The PDK used here is IHP SG13G2 with a modified .lib file: the timing, capacitance and power values were changed, while the .lef, .gds and wire RC files are unchanged. All results below are for the modified .lib, and differ from what the original PDK gives.

$ cat src/rtl/exec_seq_pkg.sv
// Shared types and encodings for the exec_seq RV32 OP/OP-IMM sequencer.
package exec_seq_pkg;

    typedef enum logic [1:0] {
        StIdle,
        StRead,
        StExec,
        StWb
    } state_e;

    localparam logic [6:0] OpcOp    = 7'b0110011;
    localparam logic [6:0] OpcOpImm = 7'b0010011;

    localparam logic [2:0] F3Add  = 3'b000;
    localparam logic [2:0] F3Xor  = 3'b100;
    localparam logic [2:0] F3Or   = 3'b110;
    localparam logic [2:0] F3And  = 3'b111;
    localparam logic [2:0] F3Hold = 3'b001;

    localparam logic [6:0] F7Zero = 7'b0000000;
    localparam logic [6:0] F7Sub  = 7'b0100000;

    function automatic logic f3_supported(input logic [2:0] f3);
        return (f3 == F3Add) || (f3 == F3Xor) || (f3 == F3Or) || (f3 == F3And);
    endfunction

endpackage

$ cat src/rtl/exec_seq_dec.sv
// Combinational decode and legality check for exec_seq.
// OP-IMM is accepted only when EXEC_SEQ_IMM_EN is defined.
module exec_seq_dec
    import exec_seq_pkg::*;
(
    input  logic [31:0] i_instr,
    output logic        o_legal,
    output logic        o_is_imm,
    output logic [4:0]  o_rs1,
    output logic [4:0]  o_rs2,
    output logic [4:0]  o_rd,
    output logic [2:0]  o_funct3,
    output logic [6:0]  o_funct7,
    output logic [31:0] o_imm
);
    logic [6:0] w_opcode;
    logic [6:0] w_f7_raw;

    assign w_opcode = i_instr[6:0];
    assign w_f7_raw = i_instr[31:25];
    assign o_rs1    = i_instr[19:15];
    assign o_rd     = i_instr[11:7];
    assign o_funct3 = i_instr[14:12];
    assign o_imm    = {{20{i_instr[31]}}, i_instr[31:20]};

    always_comb begin
        o_legal  = 1'b0;
        o_is_imm = 1'b0;
        o_rs2    = i_instr[24:20];
        o_funct7 = w_f7_raw;
        if (w_opcode == OpcOp) begin
            o_legal = f3_supported(o_funct3) &&
                      ((w_f7_raw == F7Zero) || ((w_f7_raw == F7Sub) && (o_funct3 == F3Add)));
`ifdef EXEC_SEQ_IMM_EN
        end else if (w_opcode == OpcOpImm) begin
            // Upper bits belong to the immediate, so there is no SUBI and no rs2 read.
            o_legal  = f3_supported(o_funct3);
            o_is_imm = 1'b1;
            o_rs2    = 5'd0;
            o_funct7 = F7Zero;
`endif
        end
    end

endmodule

$ cat src/rtl/exec_seq.sv
// Four-state sequencer driving register file and external registered ALU.
// Define EXEC_SEQ_IMM_EN to accept OP-IMM instructions.
module exec_seq
    import exec_seq_pkg::*;
#(
    parameter int unsigned XLEN = 32
) (
    input  logic            clk,
    input  logic            rst_n,
    input  logic            instr_valid,
    output logic            instr_ready,
    input  logic [31:0]     instr,
    output logic [4:0]      rf_rs1_addr,
    output logic [4:0]      rf_rs2_addr,
    input  logic [XLEN-1:0] rf_rs1_data,
    input  logic [XLEN-1:0] rf_rs2_data,
    output logic [2:0]      alu_funct3,
    output logic [6:0]      alu_funct7,
    output logic [XLEN-1:0] alu_op_a,
    output logic [XLEN-1:0] alu_op_b,
    input  logic [XLEN-1:0] alu_rd,
    output logic            rf_we,
    output logic [4:0]      rf_wa,
    output logic [XLEN-1:0] rf_wd,
    output logic            busy,
    output logic            illegal
);
    state_e r_state, w_state_next;

    logic        w_legal, w_is_imm, w_accept;
    logic [4:0]  w_rs1, w_rs2, w_rd;
    logic [2:0]  w_funct3;
    logic [6:0]  w_funct7;
    logic [31:0] w_imm;

    logic            r_illegal, r_is_imm;
    logic [4:0]      r_rs1, r_rs2, r_rd;
    logic [2:0]      r_funct3;
    logic [6:0]      r_funct7;
    logic [XLEN-1:0] r_imm, r_op_a, r_op_b;

    exec_seq_dec u_dec (
        .i_instr  (instr),
        .o_legal  (w_legal),
        .o_is_imm (w_is_imm),
        .o_rs1    (w_rs1),
        .o_rs2    (w_rs2),
        .o_rd     (w_rd),
        .o_funct3 (w_funct3),
        .o_funct7 (w_funct7),
        .o_imm    (w_imm)
    );

    assign w_accept = instr_valid && (r_state == StIdle);

    always_ff @(posedge clk or negedge rst_n) begin
        if (!rst_n) begin
            r_state <= StIdle;
        end else begin
            r_state <= w_state_next;
        end
    end

    always_ff @(posedge clk or negedge rst_n) begin
        if (!rst_n) begin
            r_illegal <= 1'b0;
            r_is_imm  <= 1'b0;
            r_rs1     <= '0;
            r_rs2     <= '0;
            r_rd      <= '0;
            r_funct3  <= '0;
            r_funct7  <= '0;
            r_imm     <= '0;
            r_op_a    <= '0;
            r_op_b    <= '0;
        end else begin
            r_illegal <= w_accept && !w_legal;
            if (w_accept && w_legal) begin
                r_is_imm <= w_is_imm;
                r_rs1    <= w_rs1;
                r_rs2    <= w_rs2;
                r_rd     <= w_rd;
                r_funct3 <= w_funct3;
                r_funct7 <= w_funct7;
                r_imm    <= w_imm;
            end
            if (r_state == StRead) begin
                r_op_a <= rf_rs1_data;
                r_op_b <= r_is_imm ? r_imm : rf_rs2_data;
            end
        end
    end

    always_comb begin
        w_state_next = r_state;
        instr_ready  = 1'b0;
        busy         = 1'b1;
        illegal      = r_illegal;
        rf_rs1_addr  = '0;
        rf_rs2_addr  = '0;
        alu_funct3   = F3Hold;
        alu_funct7   = F7Zero;
        alu_op_a     = '0;
        alu_op_b     = '0;
        rf_we        = 1'b0;
        rf_wa        = '0;
        rf_wd        = '0;
        unique case (r_state)
            StIdle: begin
                instr_ready = 1'b1;
                busy        = 1'b0;
                if (w_accept && w_legal) begin
                    w_state_next = StRead;
                end
            end
            StRead: begin
                rf_rs1_addr  = r_rs1;
                rf_rs2_addr  = r_rs2;
                w_state_next = StExec;
            end
            StExec: begin
                alu_funct3   = r_funct3;
                alu_funct7   = r_funct7;
                alu_op_a     = r_op_a;
                alu_op_b     = r_op_b;
                w_state_next = StWb;
            end
            StWb: begin
                // x0 is hardwired zero, so its write is suppressed here.
                rf_we        = (r_rd != 5'd0);
                rf_wa        = r_rd;
                rf_wd        = alu_rd;
                w_state_next = StIdle;
            end
            default: w_state_next = StIdle;
        endcase
    end

endmodule

$ cat config.mk
export PLATFORM = ihp-sg13g2
export DESIGN_NAME = exec_seq
export DESIGN_NICKNAME = d
export VERILOG_FILES = /design/src/rtl/exec_seq_pkg.sv /design/src/rtl/exec_seq_dec.sv /design/src/rtl/exec_seq.sv
export SDC_FILE = /design/constraint.sdc
export NUM_CORES = 1
export LEC_CHECK = 0
export ABC_CLOCK_PERIOD_IN_PS = 3000
export BUFFER_PORTS_ARGS = -buffer_cell sg13g2_buf_2
export CORE_ASPECT_RATIO = 1.75
export CORE_UTILIZATION = 52
export DETAILED_ROUTE_END_ITERATION = 12
export GPL_TIMING_DRIVEN = 0
export LIB_FILES = /design/modified/sg13g2_stdcell_typ_1p20V_25C.lib
export PLACE_DENSITY_LB_ADDON = 0.25
export SLEW_MARGIN = 20
export SYNTH_ARGS = -nofsm -noshare
export SYNTH_HDL_FRONTEND = slang
export SYNTH_HIERARCHICAL = 1
export SYNTH_SLANG_ARGS = --single-unit
$ cat constraint.sdc
create_clock -name clk -period 3 [get_ports clk]
set_clock_uncertainty 0.05 [all_clocks]
set_input_delay 0.45 -clock clk [delete_from_list [all_inputs] [get_ports clk]]
set_output_delay 0.45 -clock clk [all_outputs]
set_load 0.005 [all_outputs]
$ cat ihp-sg13g2_excerpts/config.mk
# Excerpt of ihp-sg13g2/config.mk
# A value set with ?= is a default, which the design's own settings replace.
export DONT_USE_CELLS += \
sg13g2_lgcp_1 \
sg13g2_sighold \
sg13g2_slgcp_1 \
sg13g2_dfrbp_2
export IO_PLACER_V ?= Metal2
export IO_PLACER_H ?= Metal3
export CORE_MARGIN ?= 17.5
export PLACE_DENSITY ?= 0.65
export MIN_ROUTING_LAYER    ?= Metal2
export MAX_ROUTING_LAYER    ?= Metal5
$ cat ihp-sg13g2_excerpts/tech.lef
# Excerpt of ihp-sg13g2/lef/sg13g2_tech.lef
LAYER Metal1
  TYPE ROUTING ;
  DIRECTION HORIZONTAL ;
  PITCH 0.42 ;
  WIDTH 0.16 ;
END Metal1
LAYER Metal2
  TYPE ROUTING ;
  DIRECTION VERTICAL ;
  PITCH 0.48 ;
  WIDTH 0.20 ;
END Metal2
LAYER Metal3
  TYPE ROUTING ;
  DIRECTION HORIZONTAL ;
  PITCH 0.42 ;
  WIDTH 0.20 ;
END Metal3
LAYER Metal4
  TYPE ROUTING ;
  DIRECTION VERTICAL ;
  PITCH 0.48 ;
  WIDTH 0.20 ;
END Metal4
LAYER Metal5
  TYPE ROUTING ;
  DIRECTION HORIZONTAL ;
  PITCH 0.42 ;
  WIDTH 0.20 ;
END Metal5
# Excerpt of ihp-sg13g2/lef/sg13g2_stdcell.lef
SITE CoreSite
  CLASS CORE ;
  SIZE 0.48 BY 3.78 ;
END CoreSite
$ cat ihp-sg13g2_excerpts/setRC.tcl
# Excerpt of ihp-sg13g2/setRC.tcl
# Resistance in kohm and capacitance in pF, per um of wire. Final timing uses extracted values instead.
set_layer_rc -layer Metal2 -resistance 2.53519E-03 -capacitance 1.69121E-04
set_layer_rc -layer Metal3 -resistance 1.54329E-03 -capacitance 1.82832E-04
set_layer_rc -layer Metal4 -resistance 6.31424E-04 -capacitance 1.66454E-04
set_layer_rc -layer Metal5 -resistance 6.84051E-04 -capacitance 8.57431E-05
set_wire_rc -signal -resistance 2.07259E-03 -capacitance 1.73072E-04
set_wire_rc -clock -resistance 2.48603E-03 -capacitance 1.44812E-04
$ cat ihp-sg13g2_excerpts/modified/cells.lib
/* modified .lib: these are not the original PDK's values */
/* An excerpt, not the whole library; the values are the modified ones that the flow read. Cells:
   for some kinds of gate, the type with the most total area after synthesis (run 1). Some cells of
   the worst setup path after synthesis (run 1) are included. Delay tables are given for some arcs
   of that path, cut to the rows and columns near its slews and loads. Where several tables fit an
   arc's edges, the slowest sets its delay; tables that set no delay on this path are left out. The
   other tables are samples, cut to their first index points. Everything else is left out. */
/* /design/modified/sg13g2_stdcell_typ_1p20V_25C.lib (modified) */
library (sg13g2_stdcell_typ_1p20V_25C) {
  delay_model : table_lookup;
  capacitive_load_unit (1,pf);
  leakage_power_unit : "1pW";
  time_unit : "1ns";
  voltage_unit : "1V";
  nom_voltage : 1.2;
  power_lut_template (POWER_7x7ds1) {
    variable_1 : input_transition_time;
    variable_2 : total_output_net_capacitance;
  }
  lu_table_template (TIMING_DELAY_7x7ds1) {
    variable_1 : input_net_transition;
    variable_2 : total_output_net_capacitance;
  }
  power_lut_template (passive_POWER_7x1ds1) {
    variable_1 : input_transition_time;
  }
  cell (sg13g2_a21oi_1) {
    area : 9.072;
    cell_leakage_power : 91.5816;
    pin (Y) {
      direction : "output";
      function : "!((A1*A2)+B1)";
      timing () {
        related_pin : "A1";
        timing_sense : negative_unate;
        timing_type : combinational;
        cell_rise (TIMING_DELAY_7x7ds1) {
          index_1 ("0.0186, 0.0966, 0.174");
          index_2 ("0.001, 0.0234");
          values ( \
            "0.0483175, 0.184064", \
            "0.0748272, 0.217497", \
            "0.0893387, 0.245606" \
          );
        }
      }
    }
    pin (A1) {
      direction : "input";
      capacitance : 0.00319476;
    }
    pin (A2) {
      direction : "input";
      capacitance : 0.00323246;
    }
    pin (B1) {
      direction : "input";
      capacitance : 0.00305099;
    }
  }
  cell (sg13g2_and2_1) {
    area : 9.072;
    cell_leakage_power : 64.6767;
    pin (X) {
      direction : "output";
      function : "(A*B)";
      timing () {
        related_pin : "A";
        timing_sense : positive_unate;
        timing_type : combinational;
        cell_rise (TIMING_DELAY_7x7ds1) {
          index_1 ("0.0186, 0.0966, 0.174");
          index_2 ("0.001, 0.0234");
          values ( \
            "0.0570158, 0.116171", \
            "0.084699, 0.144691", \
            "0.102865, 0.163568" \
          );
        }
      }
      internal_power () {
        related_pin : "B";
        rise_power (POWER_7x7ds1) {
          index_1 ("0.0186, 0.0966");
          index_2 ("0.001, 0.0234, 0.039");
          values ( \
            "0.00731058, 0.00768711, 0.0076893", \
            "0.00707993, 0.00741699, 0.00750712" \
          );
        }
      }
    }
    pin (A) {
      direction : "input";
      capacitance : 0.00333075;
    }
    pin (B) {
      direction : "input";
      capacitance : 0.00332232;
    }
  }
  cell (sg13g2_buf_1) {
    area : 7.2576;
    cell_leakage_power : 66.1902;
    pin (X) {
      direction : "output";
      function : "A";
    }
    pin (A) {
      direction : "input";
      capacitance : 0.00314611;
    }
  }
  cell (sg13g2_buf_16) {
    area : 45.36;
    pin (X) {
      direction : "output";
      function : "A";
      timing () {
        related_pin : "A";
        timing_sense : positive_unate;
        timing_type : combinational;
        cell_rise (TIMING_DELAY_7x7ds1) {
          index_1 ("0.0966, 0.174, 0.3294");
          index_2 ("0.001, 0.3744, 0.624");
          values ( \
            "0.134798, 0.243037, 0.306351", \
            "0.169957, 0.2811, 0.344133", \
            "0.221086, 0.338358, 0.400884" \
          );
        }
      }
    }
    pin (A) {
      direction : "input";
      capacitance : 0.0236994;
    }
  }
  cell (sg13g2_dfrbpq_1) {
    area : 48.9888;
    cell_leakage_power : 352.256;
    pin (Q) {
      direction : "output";
      function : "IQ";
      timing () {
        related_pin : "CLK";
        timing_sense : non_unate;
        timing_type : rising_edge;
        cell_rise (TIMING_DELAY_7x7ds1) {
          index_1 ("0.0186, 0.0966, 0.174");
          index_2 ("0.001, 0.0234");
          values ( \
            "0.134428, 0.190538", \
            "0.166739, 0.223344", \
            "0.188815, 0.245315" \
          );
        }
      }
    }
    pin (CLK) {
      direction : "input";
      capacitance : 0.00401604;
      internal_power () {
        rise_power (passive_POWER_7x1ds1) {
          index_1 ("0.0186, 0.0966");
          values ( \
            "0.00872697, 0.0084218" \
          );
        }
      }
    }
    pin (D) {
      direction : "input";
      capacitance : 0.00205845;
    }
    pin (RESET_B) {
      direction : "input";
      capacitance : 0.00737566;
    }
    ff (IQ,IQN) {
      clear : "RESET_B'";
      clocked_on : "CLK";
      next_state : "D";
    }
  }
  cell (sg13g2_inv_1) {
    area : 5.4432;
    cell_leakage_power : 23.9412;
    pin (Y) {
      direction : "output";
      function : "!(A)";
      timing () {
        related_pin : "A";
        timing_sense : negative_unate;
        timing_type : combinational;
        cell_rise (TIMING_DELAY_7x7ds1) {
          index_1 ("0.0186, 0.0966, 0.174");
          index_2 ("0.001, 0.0234");
          values ( \
            "0.0302301, 0.124798", \
            "0.0585551, 0.187247", \
            "0.0727052, 0.236714" \
          );
        }
      }
    }
    pin (A) {
      direction : "input";
      capacitance : 0.00344094;
    }
  }
  cell (sg13g2_mux2_1) {
    area : 18.144;
    cell_leakage_power : 93.6088;
    pin (X) {
      direction : "output";
      function : "(!S*A0)+(S*A1)";
      timing () {
        related_pin : "S";
        timing_sense : negative_unate;
        timing_type : combinational;
        when : "(A0 * !A1)";
        cell_fall (TIMING_DELAY_7x7ds1) {
          index_1 ("0.0186, 0.0966");
          index_2 ("0.001, 0.0234");
          values ( \
            "0.212069, 0.313167", \
            "0.263148, 0.364135" \
          );
        }
      }
      internal_power () {
        related_pin : "S";
        rise_power (POWER_7x7ds1) {
          index_1 ("0.0186, 0.0966");
          index_2 ("0.001, 0.0234");
          values ( \
            "0.0122536, 0.0127674", \
            "0.0121303, 0.0126181" \
          );
        }
      }
    }
    pin (A0) {
      direction : "input";
      capacitance : 0.00361472;
    }
    pin (A1) {
      direction : "input";
      capacitance : 0.00374999;
    }
    pin (S) {
      direction : "input";
      capacitance : 0.0065654;
    }
  }
  cell (sg13g2_nand2b_1) {
    area : 9.072;
    cell_leakage_power : 64.309;
    pin (Y) {
      direction : "output";
      function : "!(!A_N*B)";
    }
    pin (A_N) {
      direction : "input";
      capacitance : 0.00213007;
    }
    pin (B) {
      direction : "input";
      capacitance : 0.0028741;
    }
  }
  cell (sg13g2_nand4_1) {
    area : 10.8864;
    pin (Y) {
      direction : "output";
      function : "!(A*B*C*D)";
      timing () {
        related_pin : "D";
        timing_sense : negative_unate;
        timing_type : combinational;
        cell_fall (TIMING_DELAY_7x7ds1) {
          index_1 ("0.0966, 0.174");
          index_2 ("0.001, 0.0234, 0.039");
          values ( \
            "0.0968267, 0.258087, 0.367477", \
            "0.112585, 0.278958, 0.388827" \
          );
        }
      }
    }
    pin (A) {
      direction : "input";
      capacitance : 0.00272748;
    }
    pin (B) {
      direction : "input";
      capacitance : 0.00285982;
    }
    pin (C) {
      direction : "input";
      capacitance : 0.00287762;
    }
    pin (D) {
      direction : "input";
      capacitance : 0.00284937;
    }
  }
  cell (sg13g2_nor2b_1) {
    area : 9.072;
    cell_leakage_power : 71.6419;
    pin (Y) {
      direction : "output";
      function : "!(A+!B_N)";
    }
    pin (A) {
      direction : "input";
      capacitance : 0.00418058;
    }
    pin (B_N) {
      direction : "input";
      capacitance : 0.00324028;
    }
  }
  cell (sg13g2_nor4_2) {
    area : 21.7728;
    pin (Y) {
      direction : "output";
      function : "!(A+B+C+D)";
      timing () {
        related_pin : "C";
        timing_sense : negative_unate;
        timing_type : combinational;
        cell_rise (TIMING_DELAY_7x7ds1) {
          index_1 ("0.0186, 0.0966, 0.174");
          index_2 ("0.001, 0.0468, 0.078");
          values ( \
            "0.129915, 0.520439, 0.782346", \
            "0.163534, 0.557533, 0.820233", \
            "0.186134, 0.592022, 0.855062" \
          );
        }
      }
    }
    pin (A) {
      direction : "input";
      capacitance : 0.0082352;
    }
    pin (B) {
      direction : "input";
      capacitance : 0.00817554;
    }
    pin (C) {
      direction : "input";
      capacitance : 0.00811105;
    }
    pin (D) {
      direction : "input";
      capacitance : 0.00791358;
    }
  }
  cell (sg13g2_o21ai_1) {
    area : 9.072;
    cell_leakage_power : 84.8488;
    pin (Y) {
      direction : "output";
      function : "!((A1+A2)*B1)";
      timing () {
        related_pin : "A1";
        timing_sense : negative_unate;
        timing_type : combinational;
        cell_rise (TIMING_DELAY_7x7ds1) {
          index_1 ("0.0186, 0.0966");
          index_2 ("0.001, 0.0234");
          values ( \
            "0.0688467, 0.230336", \
            "0.0982087, 0.263713" \
          );
        }
      }
    }
    pin (A1) {
      direction : "input";
      capacitance : 0.00360756;
    }
    pin (A2) {
      direction : "input";
      capacitance : 0.00357444;
    }
    pin (B1) {
      direction : "input";
      capacitance : 0.0034343;
    }
  }
  cell (sg13g2_or2_1) {
    area : 9.072;
    cell_leakage_power : 54.0006;
    pin (X) {
      direction : "output";
      function : "(A+B)";
      timing () {
        related_pin : "A";
        timing_sense : positive_unate;
        timing_type : combinational;
        cell_rise (TIMING_DELAY_7x7ds1) {
          index_1 ("0.0186, 0.0966, 0.174");
          index_2 ("0.001, 0.0234");
          values ( \
            "0.0512937, 0.11133", \
            "0.0851127, 0.145625", \
            "0.106922, 0.168226" \
          );
        }
      }
    }
    pin (A) {
      direction : "input";
      capacitance : 0.00239469;
    }
    pin (B) {
      direction : "input";
      capacitance : 0.00222821;
    }
  }
  cell (sg13g2_tielo) {
    area : 7.2576;
    cell_leakage_power : 43.386;
    pin (L_LO) {
      direction : "output";
      function : "0";
    }
  }
}
# results with the modified .lib
* Word level (Yosys, flattened, before mapping)
Cells that the tools add are included.
** Cells by class
- Reductions and logical operators :: 14
- Mux-type cells :: 14
- Equal/unequal tests :: 9
- Multiply operators :: 0
- Add/subtract/negate cells :: 0
- Bitwise gates (word level) :: 0
- Magnitude comparators :: 0
- Shifts and indexed selects :: 0
- Divide/modulo/power cells :: 0
** Operator list (count)
- $mux W32 :: 3
- $mux W5 :: 3
- $eq A7 B6 Y1 const B :: 2
- $eq A3 B3 Y1 const B :: 3
- $pmux W2 S4 :: 1
- $logic_not A7 Y1 :: 1
- $mux W7 :: 1
- $logic_and A1 B1 Y1 :: 5
- $reduce_bool A5 Y1 :: 1
- $eq A2 B2 Y1 const B :: 2
- $logic_or A1 B1 Y1 :: 4
- $mux W1 :: 4
- $logic_not A3 Y1 :: 1
- $mux W3 :: 1
- $eq A2 B1 Y1 const B :: 1
- $logic_not A2 Y1 :: 1
- $mux W2 :: 1
- $ne A2 B1 Y1 const B :: 1
- $logic_not A1 Y1 :: 1
** Storage, ports and cells
- Bits of input ports :: 131
- Bits in latches :: 0
- RAM bits :: 0
- Word-level logic and storage cells :: 46
- Memories :: 0
- ROM bits :: 0
- Output and inout bits :: 125
- Bits in registers :: 92

* Logic depth before layout (Yosys ltp)
Gate-level depths: netlist (run 1).
- Depth after elaboration :: 9
- Gate-level depth with buffers :: 8
- Mapped depth without buffers :: 6

* Hierarchy
The synthesis (run 1) kept the hierarchy.
** Modules (own cells, without submodules)
- exec_seq :: seq. area each 6123.6 µm², cells an instance 516, area each 10547.1 µm², times used 1
- exec_seq_dec :: seq. area each 0.0 µm², cells an instance 69, area each 544.3 µm², times used 1

* Worst setup path before layout (run 1)
Ideal clock, no wire load.
- Kind :: input-to-reg
- From :: input port instr[2]
- To :: register, netlist name r_imm[10]
- Setup slack :: 0.621 ns
- Arrival time :: 2.218 ns
- Path buffers :: 2
- Library setup time :: 0.111 ns
- Stages :: 8
- Path through :: nor4_2 nand4_1 nor4_2 nand2_2 nor3_2 buf_8 buf_16 mux2_1
** RTL lines
- start: declaration :: RTL line exec_seq.sv:12 : input logic [31:0] instr,

* Worst setup path after layout (run 1)
- From :: register r_state[0]
- To :: output port rf_rs2_addr[0]
** Between the ends
- Cells in the longest elaborated chain, start to end :: 2
** RTL lines
- start: declaration :: RTL line exec_seq.sv:28 : state_e r_state, w_state_next;
- start signal: assignment :: RTL line exec_seq.sv:58 : r_state <= StIdle;
- start signal: assignment :: RTL line exec_seq.sv:60 : r_state <= w_state_next;
- $eq A2 B1 Y1 :: RTL line exec_seq.sv:108 : unique case (r_state)
- $mux W5 :: RTL line exec_seq.sv:108
- end: declaration :: RTL line exec_seq.sv:14 : output logic [4:0] rf_rs2_addr,
No other way between the ends.

* The excerpt's cells in the synthesized netlist (run 1)
** Instances and area
- dfrbpq_1 :: count 125, total area 6123.6 µm²
- mux2_1 :: count 83, total area 1506.0 µm²
- and2_1 :: count 122, total area 1106.8 µm²
- a21oi_1 :: count 65, total area 589.7 µm²
- buf_1 :: count 74, total area 537.1 µm²
- nor2b_1 :: count 33, total area 299.4 µm²
- buf_16 :: count 2, total area 90.7 µm²
- nor4_2 :: count 2, total area 43.5 µm²
- inv_1 :: count 5, total area 27.2 µm²
- nand2b_1 :: count 2, total area 18.1 µm²
- nand4_1 :: count 1, total area 10.9 µm²
- o21ai_1 :: count 1, total area 9.1 µm²
- or2_1 :: count 1, total area 9.1 µm²
- tielo :: count 1, total area 7.3 µm²
- other types (10) :: count 68, total area 713.1 µm²
- all cells :: count 585, total area 11091.4 µm²

* Worst setup path after synthesis (run 1), arc by arc
Ideal clock, no wire load.
** Launch
- Kind :: input-to-reg
- Arrival at the input port :: 0.4500 ns
** Arcs
- nor4_2 :: arc A -> Y, transitions fall -> rise, slew at the input 0.0000 ns, output load 0.0030 pF, cell delay 0.1660 ns
- nand4_1 :: arc D -> Y, transitions rise -> fall, slew at the input 0.1241 ns, output load 0.0081 pF, cell delay 0.1539 ns
- nor4_2 :: arc C -> Y, transitions fall -> rise, slew at the input 0.1145 ns, output load 0.0100 pF, cell delay 0.2464 ns
- nand2_2 :: arc B -> Y, transitions rise -> fall, slew at the input 0.2153 ns, output load 0.0109 pF, cell delay 0.0939 ns
- nor3_2 :: arc C -> Y, transitions fall -> rise, slew at the input 0.0592 ns, output load 0.0484 pF, cell delay 0.3918 ns
- buf_8 :: arc A -> X, transitions rise -> rise, slew at the input 0.4708 ns, output load 0.1011 pF, cell delay 0.3192 ns
- buf_16 :: arc A -> X, transitions rise -> rise, slew at the input 0.1101 ns, output load 0.0663 pF, cell delay 0.1599 ns
- mux2_1 :: arc S -> X, transitions rise -> fall, slew at the input 0.0492 ns, output load 0.0021 pF, cell delay 0.2370 ns
** At the end point
- Arrival time :: 2.2182 ns
- Data required time :: 2.8394 ns
- Setup slack :: 0.6211 ns

# results with the modified .lib
==> flow_metrics.tcl, run 1 <==
set metrics [dict create \
    status "finished, violations left" \
    violations "max-fanout violations" \
    worst_setup_path_start_kind "flip-flop" \
    timing.rr.start "r_state[0]$_DFFE_PN0P_" \
    synth_area_sq_mm 0.0111 \
    finalCriticalPeriod_ns 2.85 \
    fin_crit_sh_pct 95.1 \
    core_area_sq_mm 0.0208 \
    synth_comb_area_leader "simple AND/OR/NAND/NOR gates" \
    final_hold_viol_count 0 \
    post-route-util_pct 76.2 \
    dp_hpwl_mm 23.0 \
    drive_gt1_share_pct 34.9 \
    layout_commonest_cell "buf_2" \
    seqCellArea_sq_mm 0.00612 \
    crit_family "buffers and inverters" \
    clock_path_buffers 3 \
    fillers 861 \
    vias 5424 \
    portBuffers 240 \
    critPathMaxStageDelay_ns 0.24 \
    clock_latency_ns 0.65 \
    synth_seq_cells 125 \
    fanout_violations 1 \
    syn_inst 585 \
    worstSetupPathDepth 8 \
    grt_max_degree 17 \
    setup_tns_ns 0 \
    path_buf_inv 6 \
    drt-initial-drc-count 268 \
    finalWirelength_mm 29.8 \
    fp.dieH_um 228 \
    rrSetupSlack_ns 1.14 \
    ys_seq_area_share_pct 55.2 \
    wl_per_cell_um 30.7 \
    crit_path_frequent_cell "buf_4" \
    grt_first_pass_wirelength_mm 43.8 \
    netlist.area_leader.share_pct 55.2 \
    yosysTopAreaCell "dfrbpq_1" \
    crit_end "rf_rs2_addr[0]" \
    drt.antenna.violating_nets 0 \
    clock_sinks 125 \
    critPathCaptureType "output pin" \
    yosys.area_share.simple_pct 16.3 \
    timing.rr.end "r_op_b[29]$_DFFE_PN0P_" \
    tap_cells 0 \
    dieWidth_um 145 \
    synth_compound_area_share_pct 5.40 \
    critPathArrivalTime_ns 2.35 \
    fin_cells 972 \
    pin_count 256 \
    first_pass_iters 4 \
    slew_viol_final 0 \
    synth-xor-area-share_pct 0 \
    synthTopCellsByArea "dfrbpq_1, mux2_1, and2_1, a21oi_1, buf_1" \
    tightest_slew_ns 0.473 \
    place.gp.congestion 0.646 \
    critPathRequiredTime_ns 2.50 \
    power_density_mw_per_mm2 432 \
    crit_start "r_state[0]$_DFFE_PN0P_" \
    rows 50 \
    first_global_vias 5665 \
    nets 1102 \
    root_buffer "buf_8" \
    path_max_fanout 8 \
    layout_common_cells "buf_2, dfrbpq_1, buf_1" \
    start_util_pct 53.4 \
    synthMuxAreaShare_pct 15.0 \
    grt_usage_pct 12.1 \
    cts_tree "done" \
    area_growth_pct 42.8 \
    netlist-cell-type-count 24 \
    yosysWarnings 4 \
    via_per_inst 5.58 \
    timing.fmax_mhz 351 \
    die_area_sq_mm 0.0332 \
    relSlewSlack_pct 81.2 \
    setup_viol 0 \
    irDropWorstVdd_v 0.00867 \
    drc 0 \
    cp_slowest_cell "buf_4" \
    multiInputGateArea_sq_mm 0.00407 \
    maxCapViolations 0 \
    n_antenna_cell 0 \
    htree_levels 5 \
    hold_path_class "input port to flip-flop" \
    dp_cells 885 \
    cts_buffers 49 \
    leakagePower_nw 308 \
    synth_nets 716 \
    syn_area_per_cell_sq_um 19.0 \
    overflow 0 \
    r2r_cells 7 \
    clk_pin_slew_worst_paths_ns 0.04 \
    antenna_found_initial 0 \
    worstSetupPathType "flip-flop to output pin" \
    cp_cell_sequence "nor2b_1 > buf_4 > buf_4 > buf_4 > buf_2 > buf_8 > and2_1 > buf_2" \
]
[stage by stage]
step                      total power, mW  hold WS [ns]  setup slack, ns  area [sq um]
final                                6.84        0.0183            0.147         15800
after floorplan                      3.25         0.225            0.621         11100
after global routing                 7.10      0.000437         -0.00975         15800
after global placement               3.95         0.239           -0.513         13300
after detailed placement             4.08         0.254            -1.39         13700
after CTS                            6.82      0.000832          0.00249         15800
[logic make-up after synthesis]
group | count (synthesis)
mux | 91
flops | 125
compound gates | 66
other cells | 1
buf+inv | 100
simple gates | 202
[state kept, by name, indices dropped and copies added, names as in the netlist]
name	flops
r_rd	5
r_funct7	7
r_is_imm	1
r_funct3	3
r_rs2	5
r_op_b	32
r_op_a	32
illegal	1
r_state	2
r_imm	32
r_rs1	5
[metal layers]
metal	global-route usage (%)	vias up	wire length, um
Metal1	-	2747	-
Metal2	31.9	2545	15700
Metal3	18.0	132	13000
Metal4	0.197	0	1080
Metal5	0	-	0
[cells in the mapped netlist, drive strengths merged]
| cell | count |
|---|---|
| nand2 | 1 |
| nand2b | 2 |
| or2 | 1 |
| dfrbpq | 125 |
| mux2 | 91 |
| inv | 5 |
| nand3 | 1 |
| nor2 | 36 |
| and2 | 122 |
| tielo | 1 |
| nand4 | 1 |
| a21oi | 65 |
| nor3 | 2 |
| buf | 95 |
| nor2b | 33 |
| nor4 | 3 |
| o21ai | 1 |
[power breakdown]
part           internal [mW]  switching (mW)
logic                  0.914           0.808
registers               2.25           0.180
clock network           1.87           0.821
[cell type report]
class / instances / share of cell area [%]
Multi-Input combinational cell: 359 / 25.7
Inverter: 5 / 0.172
Buffer: 95 / 5.49
Tie cell: 1 / 0.0458
Timing Repair Buffer: 335 / 20.2
Clock buffer: 52 / 9.67
Sequential cell: 125 / 38.7
[worst min-delay path by stage]
stage / startpoint / to / slack (ns) / depth (start not counted)
after global placement: r_state[0]$_DFFE_PN0P_ / r_state[0]$_DFFE_PN0P_ / 0.24 / 1
after CTS: rf_rs1_data[24] / r_op_a[24]$_DFFE_PN0P_ / 0.0008 / 2
after detailed placement: r_op_b[11]$_DFFE_PN0P_ / r_op_b[11]$_DFFE_PN0P_ / 0.25 / 2
final: instr[8] / r_rd[1]$_DFFE_PN0P_ / 0.02 / 2
after global routing: instr[8] / r_rd[1]$_DFFE_PN0P_ / 0.0004 / 2
after floorplan: r_state[0]$_DFFE_PN0P_ / r_state[0]$_DFFE_PN0P_ / 0.22 / 1
[timing repair]
action,CTS,global route
gates resized for setup,9,10
endpoints found under the hold margin,31,2
gates cloned,0,0
setup endpoints to repair,74,83
hold buffers,30,2
setup buffers,1,0
pin swaps,1,0
No activity file was read; power rests on OpenSTA's default activity.
==> inputs of run 2 (changes only) <==
==> constraint.sdc (replaced) <==
create_clock -name clk -period 3 [get_ports clk]
set_clock_uncertainty 0.05 [all_clocks]
set_input_delay 0.6 -clock clk [delete_from_list [all_inputs] [get_ports clk]]
set_output_delay 0.6 -clock clk [all_outputs]
set_load 0.005 [all_outputs]
# results with the modified .lib
==> run 2 against run 1 <==
Net effect:
- the run still ends with max-fanout violations unresolved
- highest routed layer unchanged
- clock power about the same
- critical endpoint is now rf_wd[12]
- worst setup slack better by 0.027 ns
- register-to-register slack worse by 0.08 ns
- via count down 2.5%
- critical path type unchanged
- clock-buffer cell count unchanged
- first-iteration DRC count down 15%
- non-clock buffer count down 31
- critical path depth down 1
- hold slack better by 0.12 ns
==> flow_metrics.tcl, run 2 (synthesized netlist as in run 1, its figures left out) <==
set metrics [dict create \
    finalWirelength_mm 28.8 \
    critPathCaptureType "output pin" \
    cts_tree "done" \
    dp_hpwl_mm 23.0 \
    final_hold_viol_count 0 \
    timing.rr.end "r_op_a[29]$_DFFE_PN0P_" \
    power_density_mw_per_mm2 444 \
    violations "max-fanout violations" \
    crit_path_frequent_cell "buf_1" \
    comb_power_share_pct 25.1 \
    placed_area_sq_mm 0.0137 \
    timing.rr.start "r_state[0]$_DFFE_PN0P_" \
    rrSetupSlack_ns 1.06 \
    clock_path_buffers 3 \
    hold_ws_ns 0.142 \
    via_per_inst 5.62 \
    start_util_pct 53.4 \
    tightest_slew_ns 0.464 \
    cp_slowest_cell "buf_1" \
    critPathRequiredTime_ns 2.35 \
    drt.antenna.violating_nets 0 \
    root_buffer "buf_8" \
    vias 5291 \
    worst_setup_path_start_kind "flip-flop" \
    place.gp.congestion 0.646 \
    htree_levels 5 \
    clockPowerShare_pct 39.4 \
    n_antenna_cell 0 \
    fillers 922 \
    fanout_violations 1 \
    layout_common_cells "buf_2, dfrbpq_1, buf_1" \
    clock_sinks 125 \
    p_int_mw 5.03 \
    rsz0062_at_grt "no" \
    path_max_fanout 8 \
    sw_frac_of_total_pct 26.2 \
    holdPathEnd "r_state[0]$_DFFE_PN0P_" \
    grt_max_degree 17 \
    die_area_sq_mm 0.0332 \
    power.switching_mw 1.79 \
    pwr-share-seq_pct 35.6 \
    rows 50 \
    worstSetupPathType "flip-flop to output pin" \
    drt-initial-drc-count 227 \
    nets 1071 \
    area_growth_pct 38.5 \
    cts_buffers 49 \
    path_buf_inv 5 \
    drc 0 \
    first_pass_iters 4 \
    first_global_vias 5547 \
    status "finished, violations left" \
    critPathMaxStageDelay_ns 0.28 \
    maxCapViolations 0 \
    layout_commonest_cell "buf_2" \
    clock_latency_ns 0.64 \
    fp.dieH_um 228 \
    irDropWorstVdd_v 0.00886 \
    setup_viol 0 \
    min_from "instr_valid" \
    hold-path-cell-count 3 \
    r2r_cells 6 \
    tap_cells 0 \
    finalPower_mw 6.81 \
    crit_family "buffers and inverters" \
    wl_per_cell_um 30.6 \
    critPathArrivalTime_ns 2.18 \
    overflow 0 \
    antenna_found_initial 0 \
    hold_path_class "input port to flip-flop" \
    pre_cts_ws_ns -1.54 \
    timing.fmax_mhz 354 \
    relSlewSlack_pct 81.5 \
    leakagePower_nw 320 \
    dieWidth_um 145 \
    reg_top3 "r_imm (32), r_op_a (32), r_op_b (32)" \
    drive_gt1_share_pct 36.1 \
    clk_pin_slew_worst_paths_ns 0.04 \
    grt_first_pass_wirelength_mm 42.5 \
    fin_crit_sh_pct 94.2 \
    fin_cells 941 \
    finalCriticalPeriod_ns 2.83 \
    fin_ws_ns 0.174 \
    core_area_sq_mm 0.0208 \
    cp_cell_sequence "and2_1 > buf_1 > buf_1 > buf_1 > buf_1 > and2_1 > buf_2" \
    pin_count 256 \
    cts_hold_buf 0 \
    portBuffers 240 \
    grt_usage_pct 11.7 \
    slew_viol_final 0 \
    dp_cells 885 \
    stdcell_area_sq_mm 0.0154 \
]
## run 2: layout make-up
cell class                      instances  area (sq um)  area share (%)
Clock buffer                           52          1530            9.97
Sequential cell                       125          6120            39.9
Timing Repair Buffer                  305          2730            17.8
Inverter                                5          27.2           0.177
Tie cell                                1          7.26          0.0473
Multi-Input combinational cell        359          4070            26.5
Buffer                                 94           865            5.63
## run 2: power by group through the flow
| stage | Combinational [mW] | Clock [mW] | Sequential [mW] |
|---|---|---|---|
| finish | 1.71 | 2.68 | 2.42 |
| global route | 1.85 | 2.78 | 2.45 |
| CTS | 1.69 | 2.69 | 2.42 |
| detailed placement | 1.64 | 0 | 2.44 |
| global placement | 1.52 | 0 | 2.43 |
| floorplan | 0.864 | 0 | 2.39 |
## run 2: routing by layer
metal,GRT usage (%),vias up,routed length (um),share of wire (%)
Metal1,-,2689,-,-
Metal3,17.8,120,12700,44
Metal4,0.690,0,865,3.0
Metal5,0,-,0,0
Metal2,30.1,2482,15300,53
## run 2: timing repair
item                                   in CTS  in global routing
endpoints found under the hold margin       0                  0
pin swaps                                   1                  2
gates resized for setup                    19                  7
setup buffers                               1                  2
setup endpoints to repair                  89                 84
## run 2: worst max-delay path by stage
| stage | slack, ns | start | end | depth (start not counted) |
|---|---|---|---|---|
| after floorplan | 0.47 | instr[2] | r_imm[10]$_DFFE_PN0P_ | 8 |
| final | 0.17 | r_state[0]$_DFFE_PN0P_ | rf_wd[12] | 7 |
| after CTS | 0.003 | r_state[1]$_DFFE_PN0P_ | alu_op_b[15] | 8 |
| after global placement | -0.66 | rst_n | r_rs1[0]$_DFFE_PN0P_ | 1 |
| after detailed placement | -1.54 | instr[31] | r_imm[28]$_DFFE_PN0P_ | 13 |
| after global routing | 0.009 | r_state[0]$_DFFE_PN0P_ | rf_wd[9] | 7 |
## run 2: through the flow
step / util (%) / setup TNS, ns
4_1_cts: 73.7 / 0
5_1_grt: 73.9 / 0
6_report: 73.9 / 0
2_1_floorplan: - / 0
3_5_place_dp: 66.0 / -50.47
3_3_place_gp: 63.9 / -74.23
## run 2: worst reg2reg max path, stage by stage (launching register included)
cell      delay (ns)
dfrbpq_1        0.23
nor2b_1         0.21
buf_4           0.20
buf_1           0.20
buf_2           0.22
buf_1           0.36
mux2_1          0.37
